**config.mk**
```make
export PLATFORM = ihp-sg13g2
export DESIGN_NAME = mem_access_sequencer_flat
export DESIGN_NICKNAME = d
export VERILOG_FILES = /design/src/rtl/mem_access_sequencer_pkg.sv /design/src/rtl/mem_ift.sv /design/src/rtl/mem_access_sequencer_phase_timer.sv /design/src/rtl/mem_access_sequencer.sv /design/src/flat_wrapper.sv
export SDC_FILE = /design/constraint.sdc
export NUM_CORES = 1
export LEC_CHECK = 0
export ABC_CLOCK_PERIOD_IN_PS = 2280
export BUFFER_PORTS_ARGS = -buffer_cell sg13g2_buf_2
export CAP_MARGIN = 20
export CORE_ASPECT_RATIO = 0.7
export CORE_MARGIN = 17
export CORE_UTILIZATION = 30
export CTS_BUF_LIST = sg13g2_buf_4
export DETAILED_ROUTE_END_ITERATION = 12
export SLEW_MARGIN = 10
export SYNTH_ARGS = -nofsm -noshare
export SYNTH_HDL_FRONTEND = slang
export SYNTH_HIERARCHICAL = 1
export SYNTH_SLANG_ARGS = --single-unit
```
**constraint.sdc**
```tcl
create_clock -name clk -period 2.28 [get_ports clk]
set_input_delay 0.228 -clock clk [delete_from_list [all_inputs] [get_ports clk]]
set_output_delay 0.228 -clock clk [all_outputs]
set_load 0.02 [all_outputs]
```
**src/rtl/mem_access_sequencer_pkg.sv**
```systemverilog
// Shared types and constants for the instruction/data memory sequencer.
package mem_access_sequencer_pkg;

   localparam int MEM_SEQ_TIMEOUT = 1024;

   typedef enum logic [3:0] {
      ST_IDLE,
      ST_IF_REQ,
      ST_IF_WAIT,
      ST_DEC,
      ST_DR_REQ,
      ST_DR_WAIT,
      ST_DW_REQ,
      ST_DW_WAIT,
      ST_COMMIT,
      ST_HALT
   } mem_seq_state_t;

   // The 64-bit fetch line carries two instructions; pc[2] picks the half.
   function automatic logic [31:0] inst_select(input logic [63:0] line, input logic hi);
      return hi ? line[63:32] : line[31:0];
   endfunction

endpackage

```
**src/rtl/mem_ift.sv**
```systemverilog
// Valid/ready memory port: read request/reply and write request/reply channels.
interface Mem_ift #(
   parameter int ADDR_W = 64,
   parameter int DATA_W = 64
);
   logic              r_request_valid;
   logic              r_request_ready;
   logic [ADDR_W-1:0] r_request_addr;
   logic              r_reply_valid;
   logic              r_reply_ready;
   logic [DATA_W-1:0] r_reply_data;
   logic              w_request_valid;
   logic              w_request_ready;
   logic [ADDR_W-1:0] w_request_addr;
   logic [DATA_W-1:0] w_request_data;
   logic [DATA_W-1:0] w_request_mask;
   logic              w_reply_valid;
   logic              w_reply_ready;

   modport Master (
      output r_request_valid, r_request_addr, r_reply_ready,
      output w_request_valid, w_request_addr, w_request_data, w_request_mask, w_reply_ready,
      input  r_request_ready, r_reply_valid, r_reply_data,
      input  w_request_ready, w_reply_valid
   );

   modport Slave (
      input  r_request_valid, r_request_addr, r_reply_ready,
      input  w_request_valid, w_request_addr, w_request_data, w_request_mask, w_reply_ready,
      output r_request_ready, r_reply_valid, r_reply_data,
      output w_request_ready, w_reply_valid
   );
endinterface

```
**src/rtl/mem_access_sequencer_phase_timer.sv**
```systemverilog
// Per-phase wait timer: down-counter reloaded on every state change, expired at terminal count.
module phase_timer #(
   parameter int TIMEOUT = 1024
) (
   input  logic clk,
   input  logic rstn,
   input  logic clr,
   output logic expired
);
   localparam int               CNT_W = (TIMEOUT > 2) ? $clog2(TIMEOUT) : 1;
   localparam logic [CNT_W-1:0] LOAD  = CNT_W'(TIMEOUT - 1);

   logic [CNT_W-1:0] cnt_q, cnt_d;

   // Reload value covers the first cycle of the new phase, so zero marks its TIMEOUT-th cycle.
   always_comb begin
      cnt_d = cnt_q;
      if (clr) begin
         cnt_d = LOAD;
      end else if (cnt_q != '0) begin
         cnt_d = cnt_q - 1'b1;
      end
   end

   always_ff @(posedge clk or negedge rstn) begin
      if (!rstn) begin
         cnt_q <= LOAD;
      end else begin
         cnt_q <= cnt_d;
      end
   end

   assign expired = (cnt_q == '0);

endmodule

```
**src/rtl/mem_access_sequencer.sv**
```systemverilog
// Multi-cycle fetch / decode-hold / optional load-or-store sequencer in front of imem and dmem.
//
//  state    | meaning
//  IDLE     | first cycle out of reset
//  IF_REQ   | imem read request outstanding
//  IF_WAIT  | waiting for imem read reply
//  DEC      | instruction held for decode, operands latched
//  DR_REQ   | dmem read request outstanding
//  DR_WAIT  | waiting for dmem read reply
//  DW_REQ   | dmem write request outstanding
//  DW_WAIT  | waiting for dmem write reply
//  COMMIT   | stall released, instruction retires
//  HALT     | phase timed out, parked until reset
module mem_access_sequencer
   import mem_access_sequencer_pkg::*;
#(
   parameter int ADDR_W  = 64,
   parameter int DATA_W  = 64,
   parameter int TIMEOUT = MEM_SEQ_TIMEOUT
) (
   input  logic              clk,
   input  logic              rstn,
   input  logic [ADDR_W-1:0] pc,
   input  logic              re_mem,
   input  logic              we_mem,
   input  logic [ADDR_W-1:0] mem_addr,
   input  logic [DATA_W-1:0] mem_wdata,
   input  logic [DATA_W-1:0] mem_wmask,
   output logic [31:0]       inst,
   output logic [DATA_W-1:0] rdata,
   output logic              stall,
   output logic              commit,
   output logic              timeout_err,
   Mem_ift.Master            imem_ift,
   Mem_ift.Master            dmem_ift
);

   mem_seq_state_t    state_q, state_d;
   logic [ADDR_W-1:0] pc_q, pc_d;
   logic [DATA_W-1:0] line_q, line_d;
   logic [DATA_W-1:0] rdata_q, rdata_d;
   logic [ADDR_W-1:0] addr_q, addr_d;
   logic [DATA_W-1:0] wdata_q, wdata_d;
   logic [DATA_W-1:0] wmask_q, wmask_d;
   logic              timeout_err_q, timeout_err_d;
   logic              stall_q, stall_d;
   logic              commit_q, commit_d;
   logic              ireq_valid_q, ireq_valid_d;
   logic              irep_ready_q, irep_ready_d;
   logic              drreq_valid_q, drreq_valid_d;
   logic              drrep_ready_q, drrep_ready_d;
   logic              dwreq_valid_q, dwreq_valid_d;
   logic              dwrep_ready_q, dwrep_ready_d;
   logic              tmr_expired;
   logic              unused_ok;

   phase_timer #(.TIMEOUT(TIMEOUT)) u_phase_timer (
      .clk     (clk),
      .rstn    (rstn),
      .clr     (state_d != state_q),
      .expired (tmr_expired)
   );

   always_comb begin
      state_d       = state_q;
      pc_d          = pc_q;
      line_d        = line_q;
      rdata_d       = rdata_q;
      addr_d        = addr_q;
      wdata_d       = wdata_q;
      wmask_d       = wmask_q;
      unique case (state_q)
         ST_IDLE:    state_d = ST_IF_REQ;
         ST_IF_REQ: begin
            if (imem_ift.r_request_ready) state_d = ST_IF_WAIT;
            else if (tmr_expired)         state_d = ST_HALT;
         end
         ST_IF_WAIT: begin
            if (imem_ift.r_reply_valid) begin
               line_d  = imem_ift.r_reply_data;
               state_d = ST_DEC;
            end else if (tmr_expired) begin
               state_d = ST_HALT;
            end
         end
         ST_DEC: begin
            addr_d  = mem_addr;
            wdata_d = mem_wdata;
            wmask_d = mem_wmask;
            if (re_mem)      state_d = ST_DR_REQ;
            else if (we_mem) state_d = ST_DW_REQ;
            else             state_d = ST_COMMIT;
         end
         ST_DR_REQ: begin
            if (dmem_ift.r_request_ready) state_d = ST_DR_WAIT;
            else if (tmr_expired)         state_d = ST_HALT;
         end
         ST_DR_WAIT: begin
            if (dmem_ift.r_reply_valid) begin
               rdata_d = dmem_ift.r_reply_data;
               state_d = ST_COMMIT;
            end else if (tmr_expired) begin
               state_d = ST_HALT;
            end
         end
         ST_DW_REQ: begin
            if (dmem_ift.w_request_ready) state_d = ST_DW_WAIT;
            else if (tmr_expired)         state_d = ST_HALT;
         end
         ST_DW_WAIT: begin
            if (dmem_ift.w_reply_valid) state_d = ST_COMMIT;
            else if (tmr_expired)       state_d = ST_HALT;
         end
         ST_COMMIT:  state_d = ST_IF_REQ;
         ST_HALT:    state_d = ST_HALT;
         default:    state_d = ST_HALT;
      endcase

      if ((state_d == ST_IF_REQ) && (state_q != ST_IF_REQ)) pc_d = pc;

      // Outputs are decoded from the next state so they leave the flops glitch-free.
      timeout_err_d = timeout_err_q | (state_d == ST_HALT);
      stall_d       = (state_d != ST_COMMIT);
      commit_d      = (state_d == ST_COMMIT);
      ireq_valid_d  = (state_d == ST_IF_REQ);
      irep_ready_d  = (state_d == ST_IF_WAIT);
      drreq_valid_d = (state_d == ST_DR_REQ);
      drrep_ready_d = (state_d == ST_DR_WAIT);
      dwreq_valid_d = (state_d == ST_DW_REQ);
      dwrep_ready_d = (state_d == ST_DW_WAIT);
   end

   always_ff @(posedge clk or negedge rstn) begin
      if (!rstn) begin
         state_q       <= ST_IDLE;
         pc_q          <= '0;
         line_q        <= '0;
         rdata_q       <= '0;
         addr_q        <= '0;
         wdata_q       <= '0;
         wmask_q       <= '0;
         timeout_err_q <= 1'b0;
         stall_q       <= 1'b1;
         commit_q      <= 1'b0;
         ireq_valid_q  <= 1'b0;
         irep_ready_q  <= 1'b0;
         drreq_valid_q <= 1'b0;
         drrep_ready_q <= 1'b0;
         dwreq_valid_q <= 1'b0;
         dwrep_ready_q <= 1'b0;
      end else begin
         state_q       <= state_d;
         pc_q          <= pc_d;
         line_q        <= line_d;
         rdata_q       <= rdata_d;
         addr_q        <= addr_d;
         wdata_q       <= wdata_d;
         wmask_q       <= wmask_d;
         timeout_err_q <= timeout_err_d;
         stall_q       <= stall_d;
         commit_q      <= commit_d;
         ireq_valid_q  <= ireq_valid_d;
         irep_ready_q  <= irep_ready_d;
         drreq_valid_q <= drreq_valid_d;
         drrep_ready_q <= drrep_ready_d;
         dwreq_valid_q <= dwreq_valid_d;
         dwrep_ready_q <= dwrep_ready_d;
      end
   end

   // A decoded load+store is a Core bug; the read path wins in hardware.
   dec_rw_exclusive: assert property (@(posedge clk) disable iff (!rstn)
      (state_q == ST_DEC) |-> !(re_mem && we_mem));

   assign inst        = inst_select(line_q, pc_q[2]);
   assign rdata       = rdata_q;
   assign stall       = stall_q;
   assign commit      = commit_q;
   assign timeout_err = timeout_err_q;

   assign imem_ift.r_request_valid = ireq_valid_q;
   assign imem_ift.r_request_addr  = {pc_q[ADDR_W-1:3], 3'b000};
   assign imem_ift.r_reply_ready   = irep_ready_q;
   assign imem_ift.w_request_valid = 1'b0;
   assign imem_ift.w_request_addr  = '0;
   assign imem_ift.w_request_data  = '0;
   assign imem_ift.w_request_mask  = '0;
   assign imem_ift.w_reply_ready   = 1'b0;

   assign dmem_ift.r_request_valid = drreq_valid_q;
   assign dmem_ift.r_request_addr  = addr_q;
   assign dmem_ift.r_reply_ready   = drrep_ready_q;
   assign dmem_ift.w_request_valid = dwreq_valid_q;
   assign dmem_ift.w_request_addr  = addr_q;
   assign dmem_ift.w_request_data  = wdata_q;
   assign dmem_ift.w_request_mask  = wmask_q;
   assign dmem_ift.w_reply_ready   = dwrep_ready_q;

   assign unused_ok = ^{pc_q[1:0], imem_ift.w_request_ready, imem_ift.w_reply_valid};

endmodule

```
**src/flat_wrapper.sv**
```systemverilog
// flat-port wrapper written by rule: the top's interface ports become plain ports
module mem_access_sequencer_flat import mem_access_sequencer_pkg::*;
#(
   parameter int ADDR_W  = 64,
   parameter int DATA_W  = 64,
   parameter int TIMEOUT = MEM_SEQ_TIMEOUT
)
  (clk, rstn, pc, re_mem, we_mem, mem_addr, mem_wdata, mem_wmask, inst, rdata, stall, commit, timeout_err, imem_ift_r_request_valid, imem_ift_r_request_addr, imem_ift_r_reply_ready, imem_ift_w_request_valid, imem_ift_w_request_addr, imem_ift_w_request_data, imem_ift_w_request_mask, imem_ift_w_reply_ready, imem_ift_r_request_ready, imem_ift_r_reply_valid, imem_ift_r_reply_data, imem_ift_w_request_ready, imem_ift_w_reply_valid, dmem_ift_r_request_valid, dmem_ift_r_request_addr, dmem_ift_r_reply_ready, dmem_ift_w_request_valid, dmem_ift_w_request_addr, dmem_ift_w_request_data, dmem_ift_w_request_mask, dmem_ift_w_reply_ready, dmem_ift_r_request_ready, dmem_ift_r_reply_valid, dmem_ift_r_reply_data, dmem_ift_w_request_ready, dmem_ift_w_reply_valid);
  Mem_ift #(.ADDR_W(ADDR_W), .DATA_W(DATA_W)) imem_ift_i ();
  Mem_ift #(.ADDR_W(ADDR_W), .DATA_W(DATA_W)) dmem_ift_i ();
  input  logic clk;
  input  logic rstn;
  input  logic [ADDR_W-1:0] pc;
  input  logic re_mem;
  input  logic we_mem;
  input  logic [ADDR_W-1:0] mem_addr;
  input  logic [DATA_W-1:0] mem_wdata;
  input  logic [DATA_W-1:0] mem_wmask;
  output logic [31:0] inst;
  output logic [DATA_W-1:0] rdata;
  output logic stall;
  output logic commit;
  output logic timeout_err;
  output wire logic [$bits(imem_ift_i.r_request_valid)-1:0] imem_ift_r_request_valid;
  output wire logic [$bits(imem_ift_i.r_request_addr)-1:0] imem_ift_r_request_addr;
  output wire logic [$bits(imem_ift_i.r_reply_ready)-1:0] imem_ift_r_reply_ready;
  output wire logic [$bits(imem_ift_i.w_request_valid)-1:0] imem_ift_w_request_valid;
  output wire logic [$bits(imem_ift_i.w_request_addr)-1:0] imem_ift_w_request_addr;
  output wire logic [$bits(imem_ift_i.w_request_data)-1:0] imem_ift_w_request_data;
  output wire logic [$bits(imem_ift_i.w_request_mask)-1:0] imem_ift_w_request_mask;
  output wire logic [$bits(imem_ift_i.w_reply_ready)-1:0] imem_ift_w_reply_ready;
  input wire logic [$bits(imem_ift_i.r_request_ready)-1:0] imem_ift_r_request_ready;
  input wire logic [$bits(imem_ift_i.r_reply_valid)-1:0] imem_ift_r_reply_valid;
  input wire logic [$bits(imem_ift_i.r_reply_data)-1:0] imem_ift_r_reply_data;
  input wire logic [$bits(imem_ift_i.w_request_ready)-1:0] imem_ift_w_request_ready;
  input wire logic [$bits(imem_ift_i.w_reply_valid)-1:0] imem_ift_w_reply_valid;
  output wire logic [$bits(dmem_ift_i.r_request_valid)-1:0] dmem_ift_r_request_valid;
  output wire logic [$bits(dmem_ift_i.r_request_addr)-1:0] dmem_ift_r_request_addr;
  output wire logic [$bits(dmem_ift_i.r_reply_ready)-1:0] dmem_ift_r_reply_ready;
  output wire logic [$bits(dmem_ift_i.w_request_valid)-1:0] dmem_ift_w_request_valid;
  output wire logic [$bits(dmem_ift_i.w_request_addr)-1:0] dmem_ift_w_request_addr;
  output wire logic [$bits(dmem_ift_i.w_request_data)-1:0] dmem_ift_w_request_data;
  output wire logic [$bits(dmem_ift_i.w_request_mask)-1:0] dmem_ift_w_request_mask;
  output wire logic [$bits(dmem_ift_i.w_reply_ready)-1:0] dmem_ift_w_reply_ready;
  input wire logic [$bits(dmem_ift_i.r_request_ready)-1:0] dmem_ift_r_request_ready;
  input wire logic [$bits(dmem_ift_i.r_reply_valid)-1:0] dmem_ift_r_reply_valid;
  input wire logic [$bits(dmem_ift_i.r_reply_data)-1:0] dmem_ift_r_reply_data;
  input wire logic [$bits(dmem_ift_i.w_request_ready)-1:0] dmem_ift_w_request_ready;
  input wire logic [$bits(dmem_ift_i.w_reply_valid)-1:0] dmem_ift_w_reply_valid;
  assign imem_ift_r_request_valid = imem_ift_i.r_request_valid;
  assign imem_ift_r_request_addr = imem_ift_i.r_request_addr;
  assign imem_ift_r_reply_ready = imem_ift_i.r_reply_ready;
  assign imem_ift_w_request_valid = imem_ift_i.w_request_valid;
  assign imem_ift_w_request_addr = imem_ift_i.w_request_addr;
  assign imem_ift_w_request_data = imem_ift_i.w_request_data;
  assign imem_ift_w_request_mask = imem_ift_i.w_request_mask;
  assign imem_ift_w_reply_ready = imem_ift_i.w_reply_ready;
  assign imem_ift_i.r_request_ready = imem_ift_r_request_ready;
  assign imem_ift_i.r_reply_valid = imem_ift_r_reply_valid;
  assign imem_ift_i.r_reply_data = imem_ift_r_reply_data;
  assign imem_ift_i.w_request_ready = imem_ift_w_request_ready;
  assign imem_ift_i.w_reply_valid = imem_ift_w_reply_valid;
  assign dmem_ift_r_request_valid = dmem_ift_i.r_request_valid;
  assign dmem_ift_r_request_addr = dmem_ift_i.r_request_addr;
  assign dmem_ift_r_reply_ready = dmem_ift_i.r_reply_ready;
  assign dmem_ift_w_request_valid = dmem_ift_i.w_request_valid;
  assign dmem_ift_w_request_addr = dmem_ift_i.w_request_addr;
  assign dmem_ift_w_request_data = dmem_ift_i.w_request_data;
  assign dmem_ift_w_request_mask = dmem_ift_i.w_request_mask;
  assign dmem_ift_w_reply_ready = dmem_ift_i.w_reply_ready;
  assign dmem_ift_i.r_request_ready = dmem_ift_r_request_ready;
  assign dmem_ift_i.r_reply_valid = dmem_ift_r_reply_valid;
  assign dmem_ift_i.r_reply_data = dmem_ift_r_reply_data;
  assign dmem_ift_i.w_request_ready = dmem_ift_w_request_ready;
  assign dmem_ift_i.w_reply_valid = dmem_ift_w_reply_valid;
  mem_access_sequencer #(.ADDR_W(ADDR_W), .DATA_W(DATA_W), .TIMEOUT(TIMEOUT)) u_core (.clk(clk), .rstn(rstn), .pc(pc), .re_mem(re_mem), .we_mem(we_mem), .mem_addr(mem_addr), .mem_wdata(mem_wdata), .mem_wmask(mem_wmask), .inst(inst), .rdata(rdata), .stall(stall), .commit(commit), .timeout_err(timeout_err), .imem_ift(imem_ift_i), .dmem_ift(dmem_ift_i));
endmodule
```
**ihp-sg13g2_excerpts/config.mk**
```make
# Some lines of ihp-sg13g2/config.mk
# The design's config.mk overrides what is set with ?=.
export DONT_USE_CELLS += \
sg13g2_lgcp_1 \
sg13g2_sighold \
sg13g2_slgcp_1 \
sg13g2_dfrbp_2
export IO_PLACER_V ?= Metal2
export IO_PLACER_H ?= Metal3
export MIN_ROUTING_LAYER    ?= Metal2
export MAX_ROUTING_LAYER    ?= Metal5
```
**ihp-sg13g2_excerpts/tech.lef**
```lef
# Some lines of ihp-sg13g2/lef/sg13g2_tech.lef
LAYER Metal2
  TYPE ROUTING ;
  DIRECTION VERTICAL ;
  PITCH 0.48 ;
  WIDTH 0.20 ;
END Metal2
LAYER Metal3
  TYPE ROUTING ;
  DIRECTION HORIZONTAL ;
  PITCH 0.42 ;
  WIDTH 0.20 ;
END Metal3
LAYER Metal4
  TYPE ROUTING ;
  DIRECTION VERTICAL ;
  PITCH 0.48 ;
  WIDTH 0.20 ;
END Metal4
LAYER Metal5
  TYPE ROUTING ;
  DIRECTION HORIZONTAL ;
  PITCH 0.42 ;
  WIDTH 0.20 ;
END Metal5
# Some lines of ihp-sg13g2/lef/sg13g2_stdcell.lef
SITE CoreSite
  CLASS CORE ;
  SIZE 0.48 BY 3.78 ;
END CoreSite
```
**ihp-sg13g2_excerpts/setRC.tcl**
```tcl
# Some lines of ihp-sg13g2/setRC.tcl
# Resistance in kohm and capacitance in pF, per um of wire. Final timing uses extracted values instead.
set_layer_rc -layer Metal2 -resistance 2.53519E-03 -capacitance 1.69121E-04
set_layer_rc -layer Metal3 -resistance 1.54329E-03 -capacitance 1.82832E-04
set_layer_rc -layer Metal4 -resistance 6.31424E-04 -capacitance 1.66454E-04
set_layer_rc -layer Metal5 -resistance 6.84051E-04 -capacitance 8.57431E-05
set_wire_rc -signal -resistance 2.07259E-03 -capacitance 1.73072E-04
set_wire_rc -clock -resistance 2.48603E-03 -capacitance 1.44812E-04
```
**ihp-sg13g2_excerpts/cells.lib**
```liberty
/* Parts of the Liberty data used for synthesis and timing (excerpt, values as in the source).
   Cells: for some kinds of gate, the type with the most instances after synthesis (run 1). It also
   covers part of the worst setup path after layout (run 1). Some of that path's arcs have their
   delay table, with only the index points near the path's slews and loads. Where several tables fit
   an arc's edges, the slowest sets its delay; tables that set no delay on this path are left out.
   Other cells, attributes and tables are omitted. */
/* ihp-sg13g2/lib/sg13g2_stdcell_typ_1p20V_25C.lib */
library (sg13g2_stdcell_typ_1p20V_25C) {
  delay_model : table_lookup;
  capacitive_load_unit (1,pf);
  leakage_power_unit : "1pW";
  time_unit : "1ns";
  voltage_unit : "1V";
  input_threshold_pct_fall : 50;
  input_threshold_pct_rise : 50;
  nom_temperature : 25;
  nom_voltage : 1.2;
  output_threshold_pct_fall : 50;
  output_threshold_pct_rise : 50;
  slew_lower_threshold_pct_fall : 20;
  slew_lower_threshold_pct_rise : 20;
  slew_upper_threshold_pct_fall : 80;
  slew_upper_threshold_pct_rise : 80;
  operating_conditions (sg13g2_stdcell_typ_1p20V_25C) {
    process : 1;
    temperature : 25;
    voltage : 1.2;
  }
  lu_table_template (TIMING_DELAY_7x7ds1) {
    variable_1 : input_net_transition;
    variable_2 : total_output_net_capacitance;
  }
  cell (sg13g2_a21oi_1) {
    area : 9.072;
    cell_leakage_power : 114.477;
    pin (Y) {
      direction : "output";
      function : "!((A1*A2)+B1)";
    }
    pin (A1) {
      direction : "input";
      capacitance : 0.00301392;
    }
    pin (A2) {
      direction : "input";
      capacitance : 0.00304949;
    }
    pin (B1) {
      direction : "input";
      capacitance : 0.00287829;
    }
  }
  cell (sg13g2_a221oi_1) {
    area : 14.5152;
    pin (Y) {
      direction : "output";
      function : "!((A1*A2)+(B1*B2)+C1)";
      timing () {
        related_pin : "B1";
        timing_sense : negative_unate;
        timing_type : combinational;
        when : "(A1 * !A2 * B2 * !C1)";
        cell_rise (TIMING_DELAY_7x7ds1) {
          index_1 ("0.0186, 0.0966");
          index_2 ("0.001, 0.0234");
          values ( \
            "0.0954356, 0.296232", \
            "0.122105, 0.32595" \
          );
        }
      }
    }
    pin (A1) {
      direction : "input";
      capacitance : 0.00296655;
    }
    pin (A2) {
      direction : "input";
      capacitance : 0.00300247;
    }
    pin (B1) {
      direction : "input";
      capacitance : 0.00292453;
    }
    pin (B2) {
      direction : "input";
      capacitance : 0.00302059;
    }
    pin (C1) {
      direction : "input";
      capacitance : 0.0028559;
    }
  }
  cell (sg13g2_buf_1) {
    area : 7.2576;
    cell_leakage_power : 110.317;
    pin (X) {
      direction : "output";
      function : "A";
      timing () {
        related_pin : "A";
        timing_sense : positive_unate;
        timing_type : combinational;
        cell_fall (TIMING_DELAY_7x7ds1) {
          index_1 ("0.174, 0.3294");
          index_2 ("0.001, 0.0234");
          values ( \
            "0.105421, 0.163464", \
            "0.132725, 0.194589" \
          );
        }
      }
    }
    pin (A) {
      direction : "input";
      capacitance : 0.00226339;
    }
  }
  cell (sg13g2_dfrbpq_1) {
    area : 48.9888;
    cell_leakage_power : 510.516;
    pin (Q) {
      direction : "output";
      function : "IQ";
      timing () {
        related_pin : "CLK";
        timing_sense : non_unate;
        timing_type : rising_edge;
        cell_rise (TIMING_DELAY_7x7ds1) {
          index_1 ("0.0186, 0.0966, 0.174");
          index_2 ("0.001, 0.0234");
          values ( \
            "0.156312, 0.221556", \
            "0.193883, 0.259702", \
            "0.219552, 0.28525" \
          );
        }
      }
    }
    pin (CLK) {
      direction : "input";
      capacitance : 0.00276968;
    }
    pin (D) {
      direction : "input";
      capacitance : 0.00141962;
    }
    pin (RESET_B) {
      direction : "input";
      capacitance : 0.00508666;
    }
    ff (IQ,IQN) {
      clear : "RESET_B'";
      clocked_on : "CLK";
      next_state : "D";
    }
  }
  cell (sg13g2_mux2_1) {
    area : 18.144;
    cell_leakage_power : 246.339;
    pin (X) {
      direction : "output";
      function : "(!S*A0)+(S*A1)";
      timing () {
        related_pin : "A1";
        timing_sense : positive_unate;
        timing_type : combinational;
        cell_fall (TIMING_DELAY_7x7ds1) {
          index_1 ("0.0186, 0.0966, 0.174");
          index_2 ("0.001, 0.0234");
          values ( \
            "0.0969935, 0.171768", \
            "0.128675, 0.204437", \
            "0.152699, 0.230586" \
          );
        }
      }
    }
    pin (A0) {
      direction : "input";
      capacitance : 0.00278055;
    }
    pin (A1) {
      direction : "input";
      capacitance : 0.00288461;
    }
    pin (S) {
      direction : "input";
      capacitance : 0.00505031;
    }
  }
  cell (sg13g2_nor2_1) {
    area : 7.2576;
    pin (Y) {
      direction : "output";
      function : "!(A+B)";
      timing () {
        related_pin : "A";
        timing_sense : negative_unate;
        timing_type : combinational;
        cell_fall (TIMING_DELAY_7x7ds1) {
          index_1 ("0.0966, 0.174, 0.3294");
          index_2 ("0.001, 0.0234, 0.039");
          values ( \
            "0.0514367, 0.123247, 0.160424", \
            "0.0665129, 0.158645, 0.202051", \
            "0.0866908, 0.21205, 0.267323" \
          );
        }
      }
    }
    pin (A) {
      direction : "input";
      capacitance : 0.00304068;
    }
    pin (B) {
      direction : "input";
      capacitance : 0.00291906;
    }
  }
}
```
Word-level counts from Yosys, hierarchy flattened
Index checks and enable logic that the tools add are counted.
{"block": "op_classes", "addsub": 1, "mul": 0, "div_mod_pow": 0, "magnitude_cmp": 0, "n_eq_ne": 19, "shift": 0, "n_mux": 13, "n_bitwise": 1, "n_reduce_logical": 8}
{"operator": "$mux 4", "n": 9}
{"operator": "$eq 4x3->1 const B", "n": 8}
{"operator": "$mux 32", "n": 1}
{"operator": "$pmux 4 s8", "n": 1}
{"operator": "$mux 10", "n": 2}
{"operator": "$eq 4x2->1 const B", "n": 3}
{"operator": "$eq 4x4->1 const B", "n": 3}
{"operator": "$logic_not 10->1", "n": 1}
{"operator": "$reduce_bool 10->1", "n": 1}
{"operator": "$sub 10x1->10 const B", "n": 1}
{"operator": "$eq 4x1->1 const B", "n": 2}
{"operator": "$logic_not 4->1", "n": 1}
{"operator": "$ne 4x1->1 const B", "n": 1}
{"operator": "$ne 4x4->1", "n": 1}
{"operator": "$ne 4x4->1 const B", "n": 1}
{"operator": "$reduce_and 2->1", "n": 2}
{"operator": "$reduce_bool 2->1", "n": 1}
{"operator": "$reduce_or 2->1", "n": 1}
{"operator": "$logic_and 1x1->1", "n": 1}
{"operator": "$or 1x1->1", "n": 1}
{"block": "word_totals", "reg_bits": 407, "latchBits": 0, "ram_bits": 0, "mem_bits_ro": 0, "input_bits": 396, "wordCells": 59, "n_memories": 0}

Logic depth before layout (Yosys ltp)
Gate-level depths: netlist (run 1).
{"block": "logic_depth", "word_depth": 6, "depth_mapped": 11}

Cells and area by module
The synthesis (run 1) kept the hierarchy.
{"module": "mem_access_sequencer", "n_inst": 1, "cells_each": 1263, "area_each_um2": 30648.8, "seq_area_each_um2": 19350.6}
{"module": "phase_timer", "n_inst": 1, "cells_each": 53, "area_each_um2": 890.9, "seq_area_each_um2": 489.9}

Worst setup path after synthesis (run 1)
Ideal clock, no wire load.
{"block": "synth_timing", "kind": "reg2reg", "startpoint": "reg u_core.u_phase_timer.cnt_q[0]", "endpoint": "reg u_core.u_phase_timer.cnt_q[6]", "setup_ns": 0.122, "arrival_ns": 1.324, "t_required_ns": 2.158, "slack_ns": 0.834, "stages_incl_launch_ff": 10, "n_path_buf": 1, "synth_period_minus_slack_ns": 1.446, "cell_sequence": "dfrbpq_1 > nand3_1 > nor4_2 > nor3_1 > a221oi_1 > nand3_1 > nand3_1 > buf_1 > nor2_1 > mux2_1"}
{"block": "synth_between", "elab_chain_cells": 6}
{"element": "from (decl)", "line_no": "mem_access_sequencer_phase_timer.sv:13", "text": "logic [CNT_W-1:0] cnt_q, cnt_d;"}
{"element": "from (signal assigned)", "line_no": "mem_access_sequencer_phase_timer.sv:29", "text": "cnt_q <= cnt_d;"}
{"element": "$logic_not 10->1 (*)", "line_no": "mem_access_sequencer_phase_timer.sv:33", "text": "assign expired = (cnt_q == '0);"}
{"element": "named net u_core.tmr_expired", "line_no": "mem_access_sequencer.sv:54", "text": "logic tmr_expired;"}
{"element": "$mux 4 (*)"}
{"element": "$mux 4 (tied with other cells)", "line_no": "mem_access_sequencer.sv:75", "text": "if (imem_ift.r_request_ready) state_d = ST_IF_WAIT;"}
{"element": "$pmux 4 s8 (*)", "line_no": "mem_access_sequencer.sv:72", "text": "unique case (state_q)"}
{"element": "$ne 4x4->1 (*)", "line_no": "mem_access_sequencer.sv:60", "text": ".clr (state_d != state_q),"}
{"element": "$mux 10 or $reduce_bool 2->1 (tied branches)"}
Mark *: on every way through the listed nets, which the timed path passes. The rest lies on a longest branch. The select of a mux whose other input is x is not followed.
A chain may end at the register's enable or synchronous reset.

Worst setup path in the final report (run 1)
{"block": "layout_timing", "startpoint": "reg u_core.state_q[2]", "endpoint": "reg u_core.u_phase_timer.cnt_q[7]"}
{"block": "layout_between", "elab_chain_cells": 5}
{"element": "from (decl)", "line_no": "mem_access_sequencer.sv:38", "text": "mem_seq_state_t state_q, state_d;"}
{"element": "from (signal assigned)", "line_no": "mem_access_sequencer.sv:152", "text": "state_q <= state_d;"}
{"element": "$eq 4x4->1 (tied with other cells)", "line_no": "mem_access_sequencer.sv:72"}
{"element": "$reduce_or 2->1 (no line) (tied with other cells)"}
{"element": "$pmux 4 s8", "line_no": "mem_access_sequencer.sv:72"}
{"element": "$ne 4x4->1 (*)", "line_no": "mem_access_sequencer.sv:60"}
{"element": "$mux 10 or $reduce_bool 2->1 (tied branches)"}
Every way passes the cells marked *; elsewhere a longest branch is shown, timed or not.

The excerpt's cells in the synthesized netlist (run 1)
{"cell_type": "mux2_1", "n": 417, "area_um2": 7566.0}
{"cell_type": "dfrbpq_1", "n": 405, "area_um2": 19840.5}
{"cell_type": "buf_1", "n": 327, "area_um2": 2373.2}
{"cell_type": "a21oi_1", "n": 15, "area_um2": 136.1}
{"cell_type": "nor2_1", "n": 10, "area_um2": 72.6}
{"cell_type": "a221oi_1", "n": 3, "area_um2": 43.5}
{"cell_type": "other types (29)", "n": 139, "area_um2": 1507.7}
{"cell_type": "all cells", "n": 1316, "area_um2": 31539.6}

Slew, load and delay along the final worst setup path (run 1)
Extracted parasitics: loads include the wires, and delays are computed at the effective capacitance, not at the whole load.
{"block": "layout_launch", "kind": "reg2reg", "launch_clk_at_ns": 0.4412}
{"cell_type": "dfrbpq_1", "pins": "CLK to Q", "edge_in_out": "rise to rise", "input_wire_delay_ns": 0.0000, "input_slew_ns": 0.0397, "load_cap_pF": 0.0119, "cell_delay_ns": 0.1983}
{"cell_type": "buf_1", "pins": "A to X", "edge_in_out": "rise to rise", "input_wire_delay_ns": 0.0001, "input_slew_ns": 0.0574, "load_cap_pF": 0.0426, "cell_delay_ns": 0.1854}
{"cell_type": "buf_1", "pins": "A to X", "edge_in_out": "rise to rise", "input_wire_delay_ns": 0.0011, "input_slew_ns": 0.1787, "load_cap_pF": 0.0291, "cell_delay_ns": 0.1876}
{"cell_type": "nor2_1", "pins": "A to Y", "edge_in_out": "rise to fall", "input_wire_delay_ns": 0.0003, "input_slew_ns": 0.1252, "load_cap_pF": 0.0047, "cell_delay_ns": 0.0700}
{"cell_type": "mux2_1", "pins": "A1 to X", "edge_in_out": "fall to fall", "input_wire_delay_ns": 0.0000, "input_slew_ns": 0.0444, "load_cap_pF": 0.0042, "cell_delay_ns": 0.1183}
{"cell_type": "a221oi_1", "pins": "B1 to Y", "edge_in_out": "fall to rise", "input_wire_delay_ns": 0.0000, "input_slew_ns": 0.0384, "load_cap_pF": 0.0128, "cell_delay_ns": 0.2086}
{"cell_type": "or2_2", "pins": "A to X", "edge_in_out": "rise to rise", "input_wire_delay_ns": 0.0002, "input_slew_ns": 0.2197, "load_cap_pF": 0.0092, "cell_delay_ns": 0.1621}
{"cell_type": "nand3_1", "pins": "A to Y", "edge_in_out": "rise to fall", "input_wire_delay_ns": 0.0001, "input_slew_ns": 0.0398, "load_cap_pF": 0.0309, "cell_delay_ns": 0.2348}
{"cell_type": "buf_1", "pins": "A to X", "edge_in_out": "fall to fall", "input_wire_delay_ns": 0.0005, "input_slew_ns": 0.2692, "load_cap_pF": 0.0182, "cell_delay_ns": 0.1684}
{"cell_type": "nor3_1", "pins": "A to Y", "edge_in_out": "fall to rise", "input_wire_delay_ns": 0.0002, "input_slew_ns": 0.0696, "load_cap_pF": 0.0047, "cell_delay_ns": 0.1269}
{"block": "layout_path_end", "arrival_ns": 2.1044, "t_required_ns": 2.6026, "slack_ns": 0.4983}

==> results.json, run 1 <==
{
  "area_delta_synth_final_pct": 47.1,
  "maxSlewViolCount": 0,
  "holdCritStartpoint": "we_mem",
  "netlist_instances": 1316,
  "synth_flop_cell": "dfrbpq_1",
  "period_share_pct": 78.1,
  "place_worst_setup_slack_ns": 0.549,
  "dr_wl_metal3_mm": 42.3,
  "rsz0062_at_grt": "no",
  "metal2Wirelength_mm": 58.0,
  "skew_ns": 0.0331,
  "r2r_start": "u_core/state_q[2]",
  "layout-drive-gt1-share_pct": 36.4,
  "dp_cells": 2095,
  "grt-ovfl-total": 0,
  "numCtsBuffers": 86,
  "synth_area_um2": 31500,
  "cap_violations": 0,
  "row_count": 71,
  "ff_latch_area_um2": 19800,
  "synth.distinct_cells": 35,
  "vias": 14000,
  "die-area_um2": 129000,
  "drv_fanout": 1,
  "max_stage_delay_ns": 0.23,
  "die_h_um": 305,
  "cp-startpoint": "u_core/state_q[2]",
  "worstMarginPinSlew_ns": 0.293,
  "cts_max_level": 4,
  "max_freq_mhz": 561,
  "end_kind": "register",
  "cts_sinks": 405,
  "final_cells": 2616,
  "fin_total_pwr_mw": 30.2,
  "core-area_um2": 104000,
  "dp_hpwl_mm": 80.1,
  "ys_warn_count": 5,
  "cts_buffer_depth": 3,
  "die_width_um": 422,
  "grt_first_pass_wirelength_mm": 142,
  "cts_resized": 0,
  "firstDrtPassIters": 5,
  "p_switching_mw": 9.00,
  "synth_area_per_cell_um2": 24.0,
  "multi_input_area_um2": 8590,
  "antenna_found_initial": 1,
  "cp.arrival_ns": 2.10,
  "wire_per_inst_um": 39.4,
  "n_tap_cell": 0,
  "worstSetupStartpointType": "register",
  "p_seq_share_pct": 52.1,
  "grt_start_max_net_pins": 17,
  "nNetsFinal": 2962,
  "setup_violations": 0,
  "hold_ws_ns": 0.183,
  "gp_congestion": 0.633,
  "power.share.clock_pct": 11.5,
  "status": "complete, but fails checks",
  "path_clk_slew_ns": 0.05,
  "min_period_ns": 1.78,
  "vdd_drop_max_uv": 11500,
  "cts_tree": "built",
  "vias_per_cell": 5.37,
  "crit_fanout": 8,
  "crit_type": "reg2reg",
  "slowest_stage": "nand3_1",
  "cp_common_cell": "buf_1",
  "hold_path_class": "in2reg",
  "postLayoutSetupSlackWorst_ns": 0.498,
  "grt_usage_pct": 9.89,
  "p_comb_share_pct": 36.4,
  "drc_errors": 0,
  "switching_share_pct": 29.8,
  "root_buffer": "buf_4",
  "start_util_pct": 30.4,
  "synth-seq-cells": 405,
  "clkLatencyLatePin_ns": 0.47,
  "cp_data_required_time_ns": 2.60,
  "drt-initial-drc-count": 826,
  "p_per_area_nw_per_um2": 651,
  "drt_wl_total_mm": 103,
  "hold_viol_final": 0,
  "ios": 1015,
  "grt_pass1_vias": 15400,
  "p_leak_nw": 4020,
  "relSlewSlack_pct": 88.3,
  "nFillCells": 5763,
  "tns_ns": 0,
  "ant_nets": 0,
  "failed_checks": "max-fanout violations",
  "cts_setup_buffers": 0,
  "p_int_mw": 21.2,
  "wl_metal4_mm": 2.71,
  "ys_seq_area_share_pct": 62.9,
  "port-buffer-count": 813,
  "path_cells": "buf_1, buf_1, nor2_1, mux2_1, a221oi_1, or2_2, nand3_1, buf_1, nor3_1"
}
==> power groups by stage <==
stage	Clock [mW]	Sequential, mW	Combinational (mW)
2_1_floorplan	0	16.6	5.42
3_3_place_gp	0	15.7	10.4
3_5_place_dp	0	15.8	10.5
4_1_cts	3.50	15.7	11.0
5_1_grt	3.84	16.0	11.7
6_report	3.47	15.7	11.0
==> final timing paths <==
check | end | slack (ns) | cells past startpoint
max | u_core/u_phase_timer/cnt_q[7] | 0.50 | 9
max reg2reg | u_core/u_phase_timer/cnt_q[7] | 0.50 | 9
min in group asynchronous | u_core/dmem_ift.w_request_mask[49] | 0.42 | 2
min reg2reg | u_core/u_phase_timer/cnt_q[4] | 0.30 | 2
min | u_core/state_q[1] | 0.18 | 4
max in group asynchronous | u_core/dmem_ift.r_request_addr[6] | 1.10 | 6
==> Yosys cell counts, types with 5 or more instances <==
cell / number / area share [%]
buf_8: 5 / 0.37
dfrbpq_1: 405 / 63
nor2_1: 10 / 0.23
inv_1: 9 / 0.16
o21ai_1: 7 / 0.20
mux2_1: 417 / 24
and2_1: 7 / 0.20
nor3_1: 12 / 0.35
nand2b_1: 5 / 0.14
buf_1: 327 / 7.5
a21oi_1: 15 / 0.43
buf_4: 11 / 0.51
nand2_1: 6 / 0.14
buf_2: 33 / 0.95
nand3_1: 7 / 0.20
==> cells in the final DEF (no fill, tap or decap), types with 2 or more instances in the layout <==
cell           synthesis  routed
a21o_1                 2       2
a21oi_1               15      15
a221oi_1               3       3
a22oi_1                2       2
and2_1                 7       7
and3_1                 4       4
buf_1                327     130
buf_2                 33     824
buf_4                 11     102
dfrbpq_1             405     405
dlygate4sd3_1          0     383
inv_1                  9      39
inv_2                  4      11
inv_4                  1       4
mux2_1               417     417
nand2_1                6       6
nand2b_1               5       5
nand3_1                7       7
nand4_1                2       2
nor2_1                10      10
nor2b_1                4       4
nor3_1                12      12
nor3_2                 2       2
nor4_2                 4       4
o21ai_1                7       7
or2_1                  3       3
tielo                  1     197
==> per-stage QoR <==
stage	util (%)	area, µm²
6_report	44.7	46400
5_1_grt	44.7	46400
4_1_cts	44.6	46300
2_1_floorplan	-	33000
3_5_place_dp	37.1	38500
3_3_place_gp	37.1	38500
==> repair_timing <==
action | 4_1_cts | 5_1_grt
hold buffers | 380 | 3
endpoints found under the hold margin | 381 | 3
setup endpoints to repair | 0 | 0
==> final cells by class <==
class	count	share of cell area, %
Timing Repair Buffer	1343	31.8
Clock inverter	40	0.532
Sequential cell	405	42.8
Inverter	15	0.231
Multi-Input combinational cell	518	18.5
Antenna cell	1	0.0117
Clock buffer	97	3.03
Tie cell	197	3.08
==> cells by family (layout without fill, tap and decap cells) <==
group | Yosys count | count (layout) | share of synthesized area (%)
multiplexers | 418 | 418 | 24.1
flip-flops | 405 | 405 | 62.9
buffers and inverters | 392 | 1495 | 9.84
AND/OR/NAND/NOR | 71 | 71 | 2.26
AO/OA/AOI/OAI | 29 | 29 | 0.920
other | 1 | 198 | 0.0230
==> critical path: cells and delay by family, from the launching register on <==
family                 cells  cell delay (ns)
AOI/OAI and AO/OA          1             0.21
buffers and inverters      3             0.55
DFF                        1             0.20
muxes                      1             0.12
and+or+nand+nor            4             0.59
==> routing by layer <==
| layer | share of wire, % | vias up | track usage [%] |
|---|---|---|---|
| Metal3 | 41 | 297 | 15.0 |
| Metal1 | - | 6863 | - |
| Metal2 | 56 | 6879 | 25.1 |
| Metal5 | 0.018 | - | 0 |
| Metal4 | 2.6 | 2 | 0.506 |
==> registers in the layout (all words and copies together), names as in the netlist, 4 cells and up <==
name and flops:
u_core/state_q 4, u_core/u_phase_timer/cnt_q 10, u_core/dmem_ift.r_request_addr 64, u_core/line_q 64
u_core/dmem_ift.w_request_data 64, u_core/rdata 64, u_core/pc_q 62, u_core/dmem_ift.w_request_mask 64
Power figures use the tool's default switching activity.
==> inputs of run 2 (changes only) <==
Settings changed: ABC_AREA set to 1, ABC_CLOCK_PERIOD_IN_PS 2280 to 1600.
Clock period 2.28 ns to 1.6 ns, I/O delays scaled along.
==> run 2 against run 1 <==
Compared with the run above: the flow still finishes with violations (max-fanout violations); hold slack worse by 0.11 ns; combinational power fell by 80%; clock skew down 0.010 ns.
==> results.json, run 2 <==
{
  "status": "complete, but fails checks",
  "failed_checks": "max-fanout violations",
  "crit_fanout": 7,
  "dp_cells": 2160,
  "core-area_um2": 104000,
  "relSlewSlack_pct": 86.7,
  "path_clk_slew_ns": 0.05,
  "synth_area_um2": 31400,
  "synth_top_area_cell": "dfrbpq_1",
  "place_worst_setup_slack_ns": -0.0149,
  "end_kind": "register",
  "ios": 1015,
  "max_stage_delay_ns": 0.19,
  "start_util_pct": 30.3,
  "root_buffer": "buf_4",
  "cp_data_required_time_ns": 1.94,
  "grt_usage_pct": 9.46,
  "path_cells": "nand2_2, nor2b_2, nand2_2, nor3_2, inv_2, nor2_2, nor2_2, nor2_2, nor2_2, nor3_2, nand2_1, nor2_1, nand3_1, inv_2, nand3_1, buf_4, nand2_2",
  "p_per_area_nw_per_um2": 444,
  "period_share_pct": 99.5,
  "synth-seq-cells": 405,
  "rsz0062_at_grt": "yes",
  "fin_total_pwr_mw": 20.9,
  "synth_most_common_cell": "mux2_1",
  "crit_type": "reg2reg",
  "grt_start_max_net_pins": 17,
  "clkLatencyLatePin_ns": 0.47,
  "worstMarginPinSlew_ns": 0.335,
  "nNetsFinal": 3049,
  "setup_violations": 0,
  "drt-initial-drc-count": 716,
  "cp_common_cell": "nor2_2",
  "grt-ovfl-total": 0,
  "postLayoutSetupSlackWorst_ns": 0.00723,
  "hold_path_class": "in2reg",
  "synth_area_per_cell_um2": 23.4,
  "grt_first_pass_wirelength_mm": 137,
  "die_width_um": 421,
  "mostFrequentLayoutCell": "buf_2",
  "dp_hpwl_mm": 76.9,
  "wl_metal4_mm": 1.80,
  "final_cell_mix": "826 x buf_2, 414 x mux2_1, 402 x dfrbpq_1, 383 x dlygate4sd3_1, 197 x tielo",
  "vdd_drop_max_uv": 5610,
  "cts_sinks": 405,
  "n_tap_cell": 0,
  "synthTopCellsByCount": "414 x mux2_1, 405 x dfrbpq_1, 333 x buf_1",
  "layout-drive-gt1-share_pct": 36.8,
  "drc_errors": 0,
  "ant_nets": 0,
  "numCtsBuffers": 87,
  "wire_per_inst_um": 36.7,
  "cap_violations": 0,
  "synth.distinct_cells": 26,
  "row_count": 71,
  "cts_buffer_depth": 3,
  "metal2Wirelength_mm": 58.1,
  "grt_pass1_vias": 15300,
  "antenna_cells": 0,
  "p_leak_nw": 3980,
  "slowest_stage": "dfrbpq_2",
  "dr_wl_metal3_mm": 39.1,
  "netlist_instances": 1340,
  "min_period_ns": 1.59,
  "antenna_found_initial": 1,
  "cts_max_level": 4,
  "gp_congestion": 0.610,
  "die_h_um": 305,
  "drv_fanout": 1,
  "cts_tree": "built",
  "post-route-util_pct": 45.3,
  "cp.arrival_ns": 1.93,
  "die-area_um2": 128000,
  "skew_ns": 0.0226,
  "ys_warn_count": 5,
  "worstSetupStartpointType": "register",
  "port-buffer-count": 813,
  "vias": 14100,
  "drt_wl_total_mm": 99.0,
  "final_cells": 2696,
  "area_delta_synth_final_pct": 49.6,
  "maxSlewViolCount": 0,
  "max_freq_mhz": 628,
  "synth_flop_cell": "dfrbpq_1",
  "ys_seq_area_share_pct": 63.1,
  "hold_viol_final": 0,
  "firstDrtPassIters": 4,
  "vias_per_cell": 5.22,
  "synth_top_area_share_pct": 63.1,
  "synth_area_leaders": "dfrbpq_1 63%, mux2_1 24%, buf_1 7.7%"
}
[run 2: cell count changes after synthesis, moves of 8 or more]
cell     change
nand2_1     +35
nor2_1      +13
a21oi_1     -10
nand3_1     +10
inv_1        +9
nand2_2      +9
nor3_1       -8
[run 2: worst paths after layout]
check / startpoint / to / slack, ns / depth (start not counted)
max: u_core/u_phase_timer/cnt_q[1] / u_core/u_phase_timer/cnt_q[0] / 0.007 / 17
min: we_mem / u_core/state_q[3] / 0.07 / 4
max reg2reg: u_core/u_phase_timer/cnt_q[1] / u_core/u_phase_timer/cnt_q[0] / 0.007 / 17
min reg2reg: u_core/timeout_err / u_core/timeout_err / 0.29 / 1
max in group asynchronous: rstn / u_core/line_q[7] / 0.68 / 5
min in group asynchronous: rstn / u_core/dmem_ift.r_request_addr[22] / 0.08 / 3
[run 2: worst max-delay path, delay by kind of cell (launching register included)]
family | cells | cell delay (ns)
and+or+nand+nor | 14 | 1.01
buffers and inverters | 3 | 0.25
DFF | 1 | 0.19
[run 2: power breakdown]
group	total, mW	internal [mW]	switching [mW]
clock network	4.86	2.31	2.55
registers	13.9	13.7	0.154
logic	2.15	1.13	1.01
[run 2: cells by family (layout without fill, tap and decap cells)]
logic type,count (synthesis),count (layout),synth area share [%]
AO/OA/AOI/OAI,6,6,0.179
buffers and inverters,394,1554,9.45
flip-flops,405,405,63.1
AND/OR/NAND/NOR,120,120,3.30
other,1,197,0.0231
multiplexers,414,414,23.9
[run 2: metrics by stage]
step                hold WS (ns)  instance area, µm²  TNS, ns
finish                    0.0716               47000        0
global route              0.0112               47000   -0.829
CTS                      0.00336               46800        0
detailed placement         0.279               38900  -0.0756
global placement           0.277               38900        0
floorplan                  0.257               32800        0
[run 2: metal layers]
layer / GRT usage, % / part of all wire, %
Metal5: 0 / 0.014
Metal4: 0.205 / 1.8
Metal3: 14.1 / 39
Metal2: 24.6 / 59
[run 2: final cells by class]
class                           count  area, µm²
Inverter                           24        154
Clock buffer                       97       1410
Multi-Input combinational cell    540       8650
Tie cell                          197       1430
Timing Repair Buffer             1398      15300
Fill cell                        5723      56700
Sequential cell                   405      19800
Clock inverter                     35        218
[run 2: repair_timing]
action / CTS / global route
setup endpoints to repair: 22 / 84
hold endpoints to repair: 383 / 0
hold buffers: 383 / 0
setup buffers: 4 / 18
gates resized for setup: 2 / 20
pin swaps: 2 / 11
==> inputs of run 3 (changes only) <==
Settings changed: BUFFER_PORTS_ARGS -buffer_cell sg13g2_buf_2 to unset, DONT_BUFFER_PORTS set to 1.
==> run 3 against run 2 <==
Compared with the run above: the flow finishes with violations (negative hold slack, max-fanout violations); non-clock buffer count down 913; sequential share of layout area up 8.7 points; routed wire length down 13%; clock power up 3%; cell area down 17%; combinational power down 51%; fmax up 0.25%; hold slack worse by 0.21 ns; clock-buffer cell count unchanged; sequential cell count unchanged; critical endpoint is now u_core/u_phase_timer/cnt_q[1].
==> results.json, run 3 (synthesized netlist as in run 2, its figures left out) <==
{
  "cts_buffer_depth": 3,
  "final_cell_mix": "414 x mux2_1, 401 x dfrbpq_1, 388 x dlygate4sd3_1, 197 x tielo, 103 x buf_4",
  "fin_total_pwr_mw": 20.3,
  "path_cells": "nand2_2, nor2b_2, nand2_2, nor3_2, inv_2, nor2_2, nor2_2, nor2_2, nor2_2, nor3_2, nand2_2, nor2_2, nand3_1, inv_2, nand3_1, buf_4, nand2_1",
  "die_h_um": 305,
  "cts_max_level": 4,
  "crit_fanout": 7,
  "grt_usage_pct": 8.01,
  "port-buffer-count": 0,
  "root_buffer": "buf_4",
  "max_freq_mhz": 629,
  "row_count": 71,
  "cts_tree": "built",
  "hold_ws_ns": -0.135,
  "drt-initial-drc-count": 528,
  "slowest_stage": "dfrbpq_2",
  "final_cells": 1793,
  "nNetsFinal": 2135,
  "numCtsBuffers": 86,
  "place_worst_setup_slack_ns": -0.0561,
  "mostFrequentLayoutCell": "mux2_1",
  "area_delta_synth_final_pct": 24.0,
  "postLayoutSetupSlackWorst_ns": 0.0112,
  "vias_per_cell": 6.10,
  "grt_first_pass_wirelength_mm": 113,
  "end_kind": "register",
  "period_share_pct": 99.3,
  "worstMarginPinSlew_ns": 0.758,
  "cap_violations": 0,
  "start_util_pct": 30.3,
  "min_period_ns": 1.59,
  "layout-drive-gt1-share_pct": 10.7,
  "cp.arrival_ns": 1.95,
  "drt_wl_total_mm": 86.1,
  "dp_cells": 1253,
  "wire_per_inst_um": 48.0,
  "antenna_found_initial": 3,
  "tns_ns": 0,
  "cts_sinks": 405,
  "dp_hpwl_mm": 63.4,
  "antenna_cells": 0,
  "path_clk_slew_ns": 0.05,
  "grt_start_max_net_pins": 406,
  "die-area_um2": 128000,
  "gp_congestion": 0.620,
  "drc_errors": 0,
  "core-area_um2": 104000,
  "clkLatencyLatePin_ns": 0.48,
  "vdd_drop_max_uv": 8650,
  "vias": 10900,
  "n_tap_cell": 0,
  "grt_pass1_vias": 11300,
  "maxSlewViolCount": 0,
  "max_stage_delay_ns": 0.20,
  "rsz0062_at_grt": "yes",
  "p_per_area_nw_per_um2": 520,
  "ios": 1015,
  "grt-ovfl-total": 0,
  "skew_ns": 0.0235,
  "p_leak_nw": 4400,
  "setup_violations": 0,
  "status": "complete, but fails checks",
  "drv_fanout": 2,
  "relSlewSlack_pct": 69.8,
  "crit_type": "reg2reg",
  "hold_viol_final": 103,
  "cp_common_cell": "nor2_2",
  "cp_data_required_time_ns": 1.96,
  "die_width_um": 421,
  "firstDrtPassIters": 4,
  "ant_nets": 0,
  "hold_path_class": "in2async",
  "worstSetupStartpointType": "register",
  "failed_checks": "negative hold slack, max-fanout violations"
}
-- run 3: cell type report --
| cell class | count | area (µm²) |
|---|---|---|
| clock buffer | 97 | 1410 |
| sequential | 405 | 19800 |
| tie | 197 | 1430 |
| fill | 5984 | 64700 |
| timing repair buffer | 485 | 7150 |
| inverter | 24 | 152 |
| multi-input combinational | 540 | 8670 |
| clock inverter | 45 | 310 |
-- run 3: critical path: cells and delay by family, from the launching register on --
family                 cells  cell delay, ns
buffers and inverters      3            0.22
AND/OR/NAND/NOR           14            1.04
flip-flops                 1            0.20
-- run 3: timing repair --
action | 4_1_cts | 5_1_grt
hold endpoints to repair | 384 | 124
gates resized for setup | 3 | 24
hold buffers | 280 | 108
pin swaps | 2 | 16
setup buffers | 3 | 7
setup endpoints to repair | 23 | 69
-- run 3: path summary, 6_finish.rpt --
check,start,to,slack (ns),cells past startpoint
worst min-delay path,rstn,u_core/pc_q[13],-0.14,0
max in group asynchronous,rstn,u_core/pc_q[28],0.89,1
min in group clk,dmem_ift_w_reply_valid,u_core/state_q[3],0.09,4
worst max-delay path,u_core/u_phase_timer/cnt_q[0],u_core/u_phase_timer/cnt_q[1],0.01,17
worst min register to register,u_core/line_q[11],u_core/line_q[11],0.32,1
worst max register to register,u_core/u_phase_timer/cnt_q[0],u_core/u_phase_timer/cnt_q[1],0.01,17
-- run 3: power by group --
group,internal [mW],switching [mW]
clock,2.36,2.65
sequential,13.7,0.458
combinational,0.664,0.398
total,16.7,3.51
-- run 3: stage by stage --
step	util, %	cell area [µm²]	hold slack, ns
6_report	37.6	39000	-0.135
5_1_grt	37.6	39000	-0.0481
4_1_cts	35.7	37100	-0.228
3_5_place_dp	29.6	30700	0.289
3_3_place_gp	29.6	30700	0.287
2_1_floorplan	-	32800	0.257
-- run 3: metal layers --
| layer | wire, µm | share of wire, % | track usage, % |
|---|---|---|---|
| Metal2 | 49800 | 58 | 20.0 |
| Metal3 | 34200 | 40 | 12.2 |
| Metal4 | 1160 | 1.3 | 0.202 |
| Metal5 | 989 | 1.1 | 0.382 |
